File: config.mk
export PLATFORM = ihp-sg13g2
export DESIGN_NAME = rmw_long_latency_tbl_sched
export DESIGN_NICKNAME = d
export VERILOG_FILES = /design/src/rtl/rmw_long_latency_tbl_sched.sv
export SDC_FILE = /design/constraint.sdc
export NUM_CORES = 1
export LEC_CHECK = 0
export BUFFER_PORTS_ARGS = -buffer_cell sg13g2_buf_2
export CORE_MARGIN = 20
export CORE_UTILIZATION = 30
export CTS_CLUSTER_SIZE = 4
export DETAILED_ROUTE_END_ITERATION = 7
export PLACE_DENSITY = 0.61
export SLEW_MARGIN = 20
export SYNTH_ARGS = -nofsm -noshare
export SYNTH_HDL_FRONTEND = slang
export SYNTH_SLANG_ARGS = --single-unit
File: constraint.sdc
create_clock -name clk -period 1.69 [get_ports clk]
set_clock_uncertainty 0.15 [all_clocks]
set_input_delay 0.169 -clock clk [delete_from_list [all_inputs] [get_ports clk]]
set_output_delay 0.169 -clock clk [all_outputs]
set_load 0.02 [all_outputs]
File: src/rtl/rmw_long_latency_tbl_sched.sv
// Table RAM scheduler: queues cache reads and writes, issues one RAM op per cycle, and returns tagged read data.
// Optional macro RMW_LONG_LATENCY_TBL_SCHED_FWD_EN: serve RAW-hazard reads from the write queue instead of stalling.
module rmw_long_latency_tbl_sched #(
  parameter int unsigned ID_W  = 8,
  parameter int unsigned W     = 32,
  parameter int unsigned TAG_W = 3,
  parameter int unsigned LAT   = 4,
  parameter int unsigned RQ_N  = 4,
  parameter int unsigned WQ_N  = 4
) (
  input  logic             clk,
  input  logic             rst,
  input  logic             tbl_rd_r,
  input  logic [ID_W-1:0]  tbl_rd_id_r,
  input  logic [TAG_W-1:0] tbl_rd_itag_r,
  input  logic             tbl_wr_r,
  input  logic [ID_W-1:0]  tbl_wr_id_r,
  input  logic [W-1:0]     tbl_wr_word_r,
  output logic             tbl_rd_word_vld_r,
  output logic [W-1:0]     tbl_rd_word_r,
  output logic [TAG_W-1:0] tbl_rd_ctag_r,
  output logic             ram_en,
  output logic             ram_wen,
  output logic [ID_W-1:0]  ram_addr,
  output logic [W-1:0]     ram_wdata,
  input  logic [W-1:0]     ram_rdata,
  output logic             sched_afull_w,
  output logic             err_ovf_r
);
  localparam int unsigned RQ_AW = $clog2(RQ_N);
  localparam int unsigned RQ_CW = $clog2(RQ_N + 1);
  localparam int unsigned WQ_AW = $clog2(WQ_N);
  localparam int unsigned WQ_CW = $clog2(WQ_N + 1);
  localparam logic [RQ_CW-1:0] RQ_FULL = RQ_CW'(RQ_N);
  localparam logic [RQ_CW-1:0] RQ_THR  = RQ_CW'(RQ_N - 1);
  localparam logic [WQ_CW-1:0] WQ_FULL = WQ_CW'(WQ_N);
  localparam logic [WQ_CW-1:0] WQ_THR  = WQ_CW'(WQ_N - 1);

  function automatic int unsigned wrap(input int unsigned s, input int unsigned n);
    return (s >= n) ? s - n : s;
  endfunction

  logic [ID_W-1:0]  rq_id_q   [RQ_N];
  logic [ID_W-1:0]  rq_id_d   [RQ_N];
  logic [TAG_W-1:0] rq_tag_q  [RQ_N];
  logic [TAG_W-1:0] rq_tag_d  [RQ_N];
  logic [RQ_AW-1:0] rq_head_q, rq_head_d, rq_tail;
  logic [RQ_CW-1:0] rq_cnt_q, rq_cnt_d;

  logic [ID_W-1:0]  wq_id_q   [WQ_N];
  logic [ID_W-1:0]  wq_id_d   [WQ_N];
  logic [W-1:0]     wq_word_q [WQ_N];
  logic [W-1:0]     wq_word_d [WQ_N];
  logic [WQ_AW-1:0] wq_head_q, wq_head_d, wq_tail;
  logic [WQ_CW-1:0] wq_cnt_q, wq_cnt_d;

  logic             ram_en_q, ram_en_d, ram_wen_q, ram_wen_d;
  logic [ID_W-1:0]  ram_addr_q, ram_addr_d;
  logic [W-1:0]     ram_wdata_q, ram_wdata_d;

  logic [LAT:0]     pipe_vld_q, pipe_vld_d;
  logic [TAG_W-1:0] pipe_tag_q [LAT+1];
  logic [TAG_W-1:0] pipe_tag_d [LAT+1];
`ifdef RMW_LONG_LATENCY_TBL_SCHED_FWD_EN
  logic [LAT:0]     pipe_fwd_q, pipe_fwd_d;
  logic [W-1:0]     pipe_data_q [LAT+1];
  logic [W-1:0]     pipe_data_d [LAT+1];
  logic [W-1:0]     fwd_word;
`endif

  logic             rd_vld_q, rd_vld_d;
  logic [W-1:0]     rd_word_q, rd_word_d;
  logic [TAG_W-1:0] rd_ctag_q, rd_ctag_d;
  logic             err_ovf_q, err_ovf_d;

  logic             rq_empty, rq_full, wq_empty, wq_full, wq_thr;
  logic [ID_W-1:0]  rq_head_id;
  logic             haz_wq, haz_in, stall, fwd;
  logic             gnt_r, gnt_w, rq_pop, wq_pop, rq_push, wq_push;

  assign rq_empty   = (rq_cnt_q == '0);
  assign rq_full    = (rq_cnt_q == RQ_FULL);
  assign wq_empty   = (wq_cnt_q == '0);
  assign wq_full    = (wq_cnt_q == WQ_FULL);
  assign wq_thr     = (wq_cnt_q >= WQ_THR);
  assign rq_head_id = rq_id_q[rq_head_q];
  assign rq_tail    = RQ_AW'(wrap(32'(rq_head_q) + 32'(rq_cnt_q), RQ_N));
  assign wq_tail    = WQ_AW'(wrap(32'(wq_head_q) + 32'(wq_cnt_q), WQ_N));

  // Scan queued writes oldest to youngest so the last match is the youngest one.
  always_comb begin
    haz_wq = 1'b0;
`ifdef RMW_LONG_LATENCY_TBL_SCHED_FWD_EN
    fwd_word = '0;
`endif
    for (int unsigned i = 0; i < WQ_N; i++) begin
      if ((WQ_CW'(i) < wq_cnt_q) &&
          (wq_id_q[WQ_AW'(wrap(32'(wq_head_q) + i, WQ_N))] == rq_head_id)) begin
        haz_wq = !rq_empty;
`ifdef RMW_LONG_LATENCY_TBL_SCHED_FWD_EN
        fwd_word = wq_word_q[WQ_AW'(wrap(32'(wq_head_q) + i, WQ_N))];
`endif
      end
    end
    haz_in = !rq_empty && tbl_wr_r && (tbl_wr_id_r == rq_head_id);
  end

  always_comb begin
    gnt_r = 1'b0;
    gnt_w = 1'b0;
`ifdef RMW_LONG_LATENCY_TBL_SCHED_FWD_EN
    // A write arriving this cycle is younger than the head read, so only queued matches forward.
    fwd   = haz_wq;
    stall = haz_in && !haz_wq;
`else
    fwd   = 1'b0;
    stall = haz_wq || haz_in;
`endif
    if (fwd || stall) begin
      gnt_w = !wq_empty;
    end else if (wq_thr) begin
      gnt_w = 1'b1;
    end else if (!rq_empty) begin
      gnt_r = 1'b1;
    end else if (!wq_empty) begin
      gnt_w = 1'b1;
    end
  end

  always_comb begin
    rq_pop    = gnt_r || fwd;
    wq_pop    = gnt_w;
    rq_push   = tbl_rd_r && (!rq_full || rq_pop);
    wq_push   = tbl_wr_r && (!wq_full || wq_pop);
    err_ovf_d = err_ovf_q || (tbl_rd_r && !rq_push) || (tbl_wr_r && !wq_push);

    rq_id_d  = rq_id_q;
    rq_tag_d = rq_tag_q;
    if (rq_push) begin
      rq_id_d[rq_tail]  = tbl_rd_id_r;
      rq_tag_d[rq_tail] = tbl_rd_itag_r;
    end
    rq_head_d = rq_pop ? RQ_AW'(wrap(32'(rq_head_q) + 1, RQ_N)) : rq_head_q;
    rq_cnt_d  = rq_cnt_q + RQ_CW'(rq_push) - RQ_CW'(rq_pop);

    wq_id_d   = wq_id_q;
    wq_word_d = wq_word_q;
    if (wq_push) begin
      wq_id_d[wq_tail]   = tbl_wr_id_r;
      wq_word_d[wq_tail] = tbl_wr_word_r;
    end
    wq_head_d = wq_pop ? WQ_AW'(wrap(32'(wq_head_q) + 1, WQ_N)) : wq_head_q;
    wq_cnt_d  = wq_cnt_q + WQ_CW'(wq_push) - WQ_CW'(wq_pop);

    ram_en_d    = gnt_r || gnt_w;
    ram_wen_d   = gnt_w;
    ram_addr_d  = gnt_w ? wq_id_q[wq_head_q] : rq_head_id;
    ram_wdata_d = wq_word_q[wq_head_q];

    // Stage 0 lines up with the RAM op; stage LAT lines up with ram_rdata.
    pipe_vld_d    = {pipe_vld_q[LAT-1:0], gnt_r || fwd};
    pipe_tag_d[0] = rq_tag_q[rq_head_q];
    for (int unsigned k = 1; k <= LAT; k++) begin
      pipe_tag_d[k] = pipe_tag_q[k-1];
    end
`ifdef RMW_LONG_LATENCY_TBL_SCHED_FWD_EN
    pipe_fwd_d     = {pipe_fwd_q[LAT-1:0], fwd};
    pipe_data_d[0] = fwd_word;
    for (int unsigned k = 1; k <= LAT; k++) begin
      pipe_data_d[k] = pipe_data_q[k-1];
    end
`endif

    rd_vld_d  = pipe_vld_q[LAT];
    rd_word_d = rd_word_q;
    rd_ctag_d = rd_ctag_q;
    if (pipe_vld_q[LAT]) begin
`ifdef RMW_LONG_LATENCY_TBL_SCHED_FWD_EN
      rd_word_d = pipe_fwd_q[LAT] ? pipe_data_q[LAT] : ram_rdata;
`else
      rd_word_d = ram_rdata;
`endif
      rd_ctag_d = pipe_tag_q[LAT];
    end
  end

  always_ff @(posedge clk) begin
    if (rst) begin
      rq_head_q  <= '0;
      rq_cnt_q   <= '0;
      wq_head_q  <= '0;
      wq_cnt_q   <= '0;
      ram_en_q   <= 1'b0;
      ram_wen_q  <= 1'b0;
      pipe_vld_q <= '0;
      rd_vld_q   <= 1'b0;
      err_ovf_q  <= 1'b0;
`ifdef RMW_LONG_LATENCY_TBL_SCHED_FWD_EN
      pipe_fwd_q <= '0;
`endif
    end else begin
      rq_head_q  <= rq_head_d;
      rq_cnt_q   <= rq_cnt_d;
      wq_head_q  <= wq_head_d;
      wq_cnt_q   <= wq_cnt_d;
      ram_en_q   <= ram_en_d;
      ram_wen_q  <= ram_wen_d;
      pipe_vld_q <= pipe_vld_d;
      rd_vld_q   <= rd_vld_d;
      err_ovf_q  <= err_ovf_d;
`ifdef RMW_LONG_LATENCY_TBL_SCHED_FWD_EN
      pipe_fwd_q <= pipe_fwd_d;
`endif
    end
  end

  // Payload registers carry no reset; their valids qualify them.
  always_ff @(posedge clk) begin
    rq_id_q     <= rq_id_d;
    rq_tag_q    <= rq_tag_d;
    wq_id_q     <= wq_id_d;
    wq_word_q   <= wq_word_d;
    ram_addr_q  <= ram_addr_d;
    ram_wdata_q <= ram_wdata_d;
    pipe_tag_q  <= pipe_tag_d;
    rd_word_q   <= rd_word_d;
    rd_ctag_q   <= rd_ctag_d;
`ifdef RMW_LONG_LATENCY_TBL_SCHED_FWD_EN
    pipe_data_q <= pipe_data_d;
`endif
  end

  assign ram_en            = ram_en_q;
  assign ram_wen           = ram_wen_q;
  assign ram_addr          = ram_addr_q;
  assign ram_wdata         = ram_wdata_q;
  assign tbl_rd_word_vld_r = rd_vld_q;
  assign tbl_rd_word_r     = rd_word_q;
  assign tbl_rd_ctag_r     = rd_ctag_q;
  assign err_ovf_r         = err_ovf_q;
  assign sched_afull_w     = (rq_cnt_q >= RQ_THR) || (wq_cnt_q >= WQ_THR);

endmodule

# Word level (Yosys, flattened, before mapping)
# Index checks and enable logic that the tools add are counted.
# word_totals
rom_bits,0
inputBits,87
ram_bits,0
reg_bits,313
mem_count,0
word_cells,171
latch_bits,0
# classes
order_cmp,23
reduce_logical,27
multipliers,0
muxes,55
div,0
bitwise,8
addsub,17
n_shift,0
eq_ne,7
# ops
op,count
$bwmux 128,1
$mux 8,15
$bmux 8 s2,6
$mux 32,3
$bmux 32 s2,1
$bwmux 32,2
$demux 32 s2,1
$eq 8x8->1,5
$ge 3x3->1 const B,12
$demux 8 s2,2
$not 2->3,8
$mux 2,7
$sub 2x1->2 const B,7
$bwmux 12,1
$logic_and 1x1->1,12
$mux 1,11
$mux 3,3
$add 2x3->4,2
$ge 4x3->1 const B,2
$logic_or 1x1->1,7
$add 2x1->3 const B,2
$add 2x2->3 const B,2
$add 3x1->3,2
$bmux 3 s2,1
10 further kinds,22

# Depth between registers and ports, before layout
# Gate-level depths: netlist of the first run.
# depth
ltp_word,20
mapped_depth,11
depth_no_buf,7

# Worst setup path after synthesis of the first run
# No wires, ideal clock.
# synth_path
path_kind,reg-to-reg
start,reg rq_head_q[0]
end,reg rq_cnt_q[1]
required_time_ns,1.422
arrival_time_ns,1.579
n_path_buf,3
synth_period_minus_slack_ns,1.847
setup_ns,0.118
slack_ns,-0.157
path_stages_with_launch,11
path_cell_list,dfrbpq_1 > buf_16 > mux4_1 > xor2_1 > nor4_2 > and4_2 > or4_1 > buf_8 > buf_16 > mux2_1 > mux2_1
# synth_between
elab_chain_len,16
elab_cells_between_ends,24
# synth_lines
element,line_no,text
"start, declared",47,"logic [RQ_AW-1:0] rq_head_q, rq_head_d, rq_tail;"
"start signal, assigned",202,rq_head_q <= rq_head_d;
$not 2->3 (not written as such) *,86,assign rq_head_id = rq_id_q[rq_head_q];
$bmux 8 s2 *,86,
$mux 8 (not written as such) * (2 in a row),86,
$eq 8x8->1,98,"(wq_id_q[WQ_AW'(wrap(32'(wq_head_q) + i, WQ_N))] == rq_head_id)) begin"
$logic_and 1x1->1,97,if ((WQ_CW'(i) < wq_cnt_q) &&
$mux 1 (4 in a row),97,
$logic_or 1x1->1 *,117,stall = haz_wq || haz_in;
$mux 1 *,119,if (fwd || stall) begin
$logic_or 1x1->1,133,rq_push = tbl_rd_r && (!rq_full || rq_pop);
$logic_and 1x1->1,133,
$add 3x1->3,144,rq_cnt_d = rq_cnt_q + RQ_CW'(rq_push) - RQ_CW'(rq_pop);
$sub 3x1->3 *,144,
"end signal, assigned",203,rq_cnt_q <= rq_cnt_d;
"end, declared",48,"logic [RQ_CW-1:0] rq_cnt_q, rq_cnt_d;"
# Every way passes the cells marked *; elsewhere a longest branch is shown, timed or not. The select of a mux whose other input is x is not followed.
# A chain may end at the register's enable or synchronous reset.

# Final worst setup path of the first run
# layout_path
start,reg rq_head_q[0]
end,reg wq_head_q[1]
# layout_between
elab_chain_len,12
elab_cells_between_ends,20
# layout_lines
element,line_no,text
$not 2->3 (not written as such) *,86,
$bmux 8 s2 *,86,
$mux 8 (not written as such) * (2 in a row),86,
$eq 8x8->1,98,
$logic_and 1x1->1,97,
$mux 1 (4 in a row),97,
$logic_or 1x1->1 *,117,
$mux 1 *,119,
"end signal, assigned",204,wq_head_q <= wq_head_d;
"end, declared",54,"logic [WQ_AW-1:0] wq_head_q, wq_head_d, wq_tail;"
# Marked as above.

==> impl_metrics.csv, run 1 <==
group,metric,value,unit
status,status,"complete, but fails checks",
status,failed_checks,"fanout limit, setup timing",
critical_path,crit_fanout,5,
sta,rsz0062_at_grt,"true",
clock_network,clk_pin_slew_worst_paths,0.02,ns
layout,fill_cells,4404,
sta,timing.final.crit_share,115,%
yosys,synth_area,24200,um2
yosys,synth.distinct_cells,33,
placed_design,placed_cells,1379,
clock_network,cts-root-buf,"buf_16",
layout,layout-drive-gt1-share,22.0,%
clock_network,cts_buffers,96,
pwr,p_leak,3100,nW
yosys,synth.mux.area_fraction,28.3,%
clock_network,max-clock-path-buffers,3,
pwr,ir_drop,10.9,mV
route,drtIter0Drc,221,
sta,fmax,517,MHz
critical_path,crit_type,"flop to flop",
layout,fin_nets,1660,
route,vias,8187,
yosys,synth_warnings,1,
global_route,grt_pass1_wl,67300,um
sta,slew_headroom,79.9,%
floorplan,initial_core_util,30.5,%
global_route,grt_max_degree,17,
critical_path,critPathLaunchType,"flop",
yosys,seq_area_frac_synth,63.3,%
yosys,synth-compound-area-share,0.898,%
yosys,synthXorXnorAreaFrac,1.86,%
yosys,avgSynthCellArea,30.2,um2
global_route,grt_antenna_before_repair,0,
floorplan,die-area,105000,um2
floorplan,fp.coreArea,79400,um2
sta,setup_ws,-0.246,ns
yosys,synth-seq-cells,313,
sta,min_period,1.94,ns
layout,fin_cells,1582,
layout,areaGrowthSynthToFinish,45.1,%
route,detail-route-antenna-nets,0,
route,post_drt_wl_per_cell,27.7,um
sta,hold_violations,0,
layout,final_cell_mix,"tiehi, dfrbpq_1, mux2_1",
placed_design,hpwl,31300,um
clock_network,cts_tree,"built",
run,max_cap_violations,0,
critical_path,endpoint_kind,"flop",
yosys,synth_simple_gate_area_share,2.66,%
yosys,ys_dominant_reg_cell,"dfrbpq_1",
route,routed_wl,43800,um
route,drtPass1Iterations,4,
pwr,power_density,1030,nW/um2
pwr,p_total,36.4,mW
global_route,grt.overflow.total,0,
critical_path,worstPathArrival,1.99,ns
floorplan,die_h,324,um
clock_network,cts_sinks,313,
global_route,first_global_vias,9310,
route,vias_per_cell,5.18,
placed_design,dp_slack,-0.274,ns
sta,final-setup-viol-count,65,
placed_design,portBuffers,166,
hold_path,min_path_type,"flop to flop",
sta,tightest_slew,0.505,ns
route,drc,0,
critical_path,critical_path_required,1.75,ns
yosys,synth_comb_area_leader,"multiplexers",
sta,drv_fanout,1,
layout,antenna_cells,0,
layout,utilization,44.3,%
global_route,grt_util_all_layers,5.53,%
floorplan,n_tap_cell,0,
sta,drv_slew,0,
clock_network,h-tree-depth,4,
yosys,syn_inst,803,
placed_design,gp_congestion,0.538,
layout,final_common_cell,"tiehi",
sta,worst_hold_slack,0.0348,ns
floorplan,die_x,324,um
floorplan,num_rows,74,
floorplan,io_pins,167,
clock_network,clk_latency,0.33,ns
-- registers in the layout, summed over array words and instances (netlist names) --
register           count
wq_word_q            128
wq_head_q              2
ram_wdata             32
err_ovf_r              1
rq_cnt_q               3
ram_en                 1
tbl_rd_word_vld_r      1
pipe_tag_d            12
wq_id_q               32
pipe_tag_q             3
ram_wen                1
rq_tag_q              12
rq_head_q              2
wq_cnt_q               3
pipe_vld_q             5
tbl_rd_word_r         32
tbl_rd_ctag_r          3
rq_id_q               32
ram_addr               8
-- critical path, cell delays in order, from the launching register on --
cell and delay, ns:
dfrbpq_2 0.20, buf_8 0.09, mux4_1 0.29, xor2_1 0.13
nor4_2 0.17, and4_2 0.20, or4_1 0.12, buf_2 0.12
buf_2 0.10, nand3_1 0.09, mux2_1 0.16
-- cell usage after synthesis, types with 2 or more instances --
master    instances  area share, %
a21oi_1           8           0.30
nor3_1            8           0.30
mux4_1           59            9.3
xnor2_1          18            1.1
buf_2             3           0.11
nand2b_1          2          0.075
buf_1            38            1.1
nand2_1           6           0.18
buf_16            4           0.75
buf_8             8           0.78
a21oi_2           4           0.24
nand3b_1          2           0.10
nor4_2            3           0.27
o21ai_1           8           0.30
nor2b_1           7           0.26
nor3_2            2           0.13
nor2_1           12           0.36
dfrbpq_1        313             63
nand3_1           8           0.30
nand4_1           2          0.090
mux2_1          254             19
and2_1            3           0.11
buf_4             2           0.12
nor2_2            2          0.090
inv_1             4          0.090
or2_1             4           0.15
xor2_1           13           0.78
-- worst paths after layout --
path | from | to | slack (ns) | depth (start not counted)
worst max-delay path | rq_head_q[0]$_SDFFE_PP0P_ | wq_head_q[1]$_SDFFE_PP0P_ | -0.25 | 10
worst min-delay path | pipe_tag_d[8]$_DFF_P_ | pipe_tag_d[5]$_DFF_P_ | 0.03 | 0
worst max register to register | rq_head_q[0]$_SDFFE_PP0P_ | wq_head_q[1]$_SDFFE_PP0P_ | -0.25 | 10
worst min register to register | pipe_tag_d[8]$_DFF_P_ | pipe_tag_d[5]$_DFF_P_ | 0.03 | 0
-- cell type report --
class	instances	area, um2	area share [%]
sequential	313	15300	43.6
multi-input combinational	430	8190	23.3
timing repair buffer	415	4870	13.9
clock buffer	105	4460	12.7
tie	313	2270	6.46
inverter	4	21.8	0.0619
clock inverter	2	12.7	0.0361
-- kinds of logic (layout without fill, tap and decap cells) --
| family | Yosys count | in the layout |
|---|---|---|
| XOR/XNOR | 31 | 31 |
| AND/OR/NAND/NOR | 65 | 65 |
| multiplexers | 313 | 313 |
| other | 1 | 313 |
| AO/OA/AOI/OAI | 21 | 21 |
| flip-flops | 313 | 313 |
| buffers and inverters | 59 | 526 |
-- report_power, final --
| group | switching [mW] | total [mW] | internal (mW) |
|---|---|---|---|
| clock | 3.00 | 11.4 | 8.35 |
| combinational | 3.49 | 8.94 | 5.45 |
| sequential | 1.08 | 16.1 | 15.0 |
| total | 7.56 | 36.4 | 28.8 |
-- routing by layer --
metal	global-route usage (%)	wire length, um	vias to the layer above
Metal1	-	-	4502
Metal2	13.6	24400	3663
Metal3	8.96	19300	22
Metal4	0	56	0
Metal5	0	0	-
-- timing repair --
action                                 CTS  global route
gates resized for setup                 13            10
hold buffers                            85             0
setup endpoints to repair              233           127
setup buffers                            6             6
pin swaps                                4             4
endpoints found under the hold margin  245             0
-- stage by stage --
step                cell area, um2  TNS (ns)
finish                       35200    -12.85
CTS                          35100    -13.45
floorplan                    26500     -1.90
global route                 35200    -18.75
detailed placement           29100    -27.30
global placement             29100    -23.69
(Power assumes the default switching activity.)
==> run 2: changes to the inputs <==
--- a/config.mk
+++ b/config.mk
@@ -8,9 +8,11 @@
 export BUFFER_PORTS_ARGS = -buffer_cell sg13g2_buf_2
 export CORE_MARGIN = 20
 export CORE_UTILIZATION = 30
+export CTS_BUF_LIST = sg13g2_buf_4 sg13g2_buf_8
 export CTS_CLUSTER_SIZE = 4
 export DETAILED_ROUTE_END_ITERATION = 7
 export PLACE_DENSITY = 0.61
+export REMOVE_ABC_BUFFERS = 1
 export SLEW_MARGIN = 20
 export SYNTH_ARGS = -nofsm -noshare
 export SYNTH_HDL_FRONTEND = slang
==> run 2 against run 1 <==
Effect of this change:
- the flow still finishes with violations (fanout limit, setup timing)
- final cell count shrank 2.0%
- routed wire length is essentially flat
- design area shrank 7.1%
- die area is the same
- combinational power shrank 3.0%
- flip-flop and latch count is the same
- largest power group unchanged
- register-to-register slack gained 0.05 ns
- fmax grew 2.9%
==> impl_metrics.csv, run 2 (same netlist as run 1, synthesis figures left out) <==
group,metric,value,unit
clock_network,cts-root-buf,"buf_8",
clock_network,cts_sinks,313,
route,routed_wl,43700,um
placed_design,hpwl,31800,um
route,drtPass1Iterations,4,
critical_path,crit_fanout,7,
critical_path,critPathLaunchType,"flop",
hold_path,hold_path_end,"pipe_tag_q[1]$_DFF_P_",
sta,drv_slew,0,
placed_design,place_area,28700,um2
sta,hold_violations,0,
critical_path,worstPathArrival,1.95,ns
route,top_layer,"Metal4",
route,vias,8029,
hold_path,min_path_type,"flop to flop",
global_route,grt_pass1_wl,67000,um
floorplan,n_tap_cell,0,
route,vias_per_cell,5.18,
critical_path,path_buf_inv,3,
sta,final-setup-viol-count,63,
route,drc,0,
floorplan,num_rows,74,
hold_path,holdPathStages,0,
sta,worst_hold_slack,0.0373,ns
layout,top_register,"wq_word_q",
sta,setup_ws,-0.191,ns
global_route,grt_max_degree,17,
floorplan,die_x,324,um
sta,min_period,1.88,ns
placed_design,portBuffers,166,
pwr,p_total,31.3,mW
layout,fill_cells,4667,
critical_path,crit_family,"multiplexers",
critical_path,endpoint_kind,"flop",
floorplan,fp.coreArea,79400,um2
clock_network,cts_tree,"built",
layout,fin_nets,1636,
layout,largest_register_ffs,128,
run,max_cap_violations,0,
layout,areaGrowthSynthToFinish,34.8,%
layout,fin_cells,1550,
critical_path,crit_top_cell,"buf_8",
placed_design,gp_congestion,0.515,
route,wl_metal4,117,um
layout,final_cell_mix,"tiehi, dfrbpq_1, mux2_1",
clock_network,clk_latency,0.34,ns
critical_path,r2r-start,"wq_head_q[0]$_SDFFE_PP0P_",
pwr,ir_drop,11.2,mV
global_route,grt_util_all_layers,5.48,%
route,drt-metal2-wl,25200,um
status,failed_checks,"fanout limit, setup timing",
route,post_drt_wl_per_cell,28.2,um
sta,slew_headroom,82.2,%
floorplan,die_h,324,um
floorplan,initial_core_util,30.5,%
layout,layout-drive-gt1-share,22.6,%
critical_path,critPathMaxStageDelay,0.25,ns
route,detail-route-antenna-nets,0,
clock_network,clk_pin_slew_worst_paths,0.02,ns
global_route,grt_antenna_before_repair,0,
pwr,power_density,958,nW/um2
clock_network,max-clock-path-buffers,3,
hold_path,worstHoldStart,"pipe_tag_d[1]$_DFF_P_",
sta,fmax,532,MHz
critical_path,slowest_stage,"dfrbpq_2",
route,drtIter0Drc,205,
critical_path,crit_type,"flop to flop",
clock_network,cts_buffers,96,
global_route,grt.overflow.total,0,
critical_path,rrSetupSlack,-0.19,ns
critical_path,reg2reg_to,"rq_id_q[30]$_DFFE_PP_",
sta,fin_tns_setup,-9.14,ns
floorplan,io_pins,167,
sta,timing.final.crit_share,111,%
layout,final_common_cell,"tiehi",
layout,final_area,32700,um2
critical_path,crit_chain,"buf_8 > mux4_1 > xnor2_1 > o21ai_1 > nor3_2 > or4_1 > buf_8 > a21oi_2 > buf_4 > mux2_1",
pwr,p_leak,3160,nW
sta,drv_fanout,1,
sta,tightest_slew,0.445,ns
sta,rsz0062_at_grt,"true",
critical_path,rr_worst_depth,10,
route,wl_metal3,18400,um
critical_path,critical_path_required,1.76,ns
status,status,"complete, but fails checks",
global_route,first_global_vias,9122,
placed_design,placed_cells,1360,
floorplan,die-area,105000,um2
clock_network,h-tree-depth,4,
layout,antenna_cells,0,
[run 2: what timing repair did]
action	in CTS	in global routing
hold buffers	83	1
gates resized for setup	27	15
setup endpoints to repair	185	102
setup buffers	3	4
hold endpoints to repair	242	4
pin swaps	5	3
[run 2: worst max path at each step]
stage	slack [ns]	to	from	depth (start not counted)
after CTS	-0.21	rq_id_q[17]$_DFFE_PP_	wq_head_q[0]$_SDFFE_PP0P_	10
after floorplan	-2.15	wq_id_q[0]$_DFFE_PP_	wq_head_q[0]$_SDFFE_PP0P_	3
after detailed placement	-0.26	rq_cnt_q[0]$_SDFF_PP0_	wq_head_q[0]$_SDFFE_PP0P_	11
final	-0.19	rq_id_q[30]$_DFFE_PP_	wq_head_q[0]$_SDFFE_PP0P_	10
after global placement	-0.22	wq_head_q[1]$_SDFFE_PP0P_	wq_head_q[0]$_SDFFE_PP0P_	10
after global routing	-0.30	rq_id_q[30]$_DFFE_PP_	wq_head_q[0]$_SDFFE_PP0P_	10
[run 2: cell type report]
cell class | count | area [um2] | share of cell area (%)
tie | 313 | 2270 | 6.96
multi-input combinational | 430 | 8210 | 25.1
timing repair buffer | 391 | 4510 | 13.8
inverter | 4 | 21.8 | 0.0667
clock buffer | 97 | 2290 | 7.01
clock inverter | 2 | 12.7 | 0.0389
sequential | 313 | 15300 | 47.0
[run 2: per-stage QoR]
stage / utilization [%] / setup WS [ns]
detailed placement: 36.1 / -0.257
CTS: 41.0 / -0.213
global placement: 36.1 / -0.224
floorplan: - / -2.15
global route: 41.2 / -0.302
finish: 41.2 / -0.191
[run 2: report_power, final]
| group | internal [mW] | switching, mW | total [mW] |
|---|---|---|---|
| registers | 15.0 | 1.14 | 16.2 |
| logic | 5.29 | 3.38 | 8.67 |
| clock network | 4.19 | 2.27 | 6.46 |
| total | 24.5 | 6.78 | 31.3 |
[run 2: layer usage]
metal,vias up,GRT usage [%]
Metal2,3550,13.9
Metal1,4454,-
Metal5,-,0
Metal3,25,8.60
Metal4,0,0
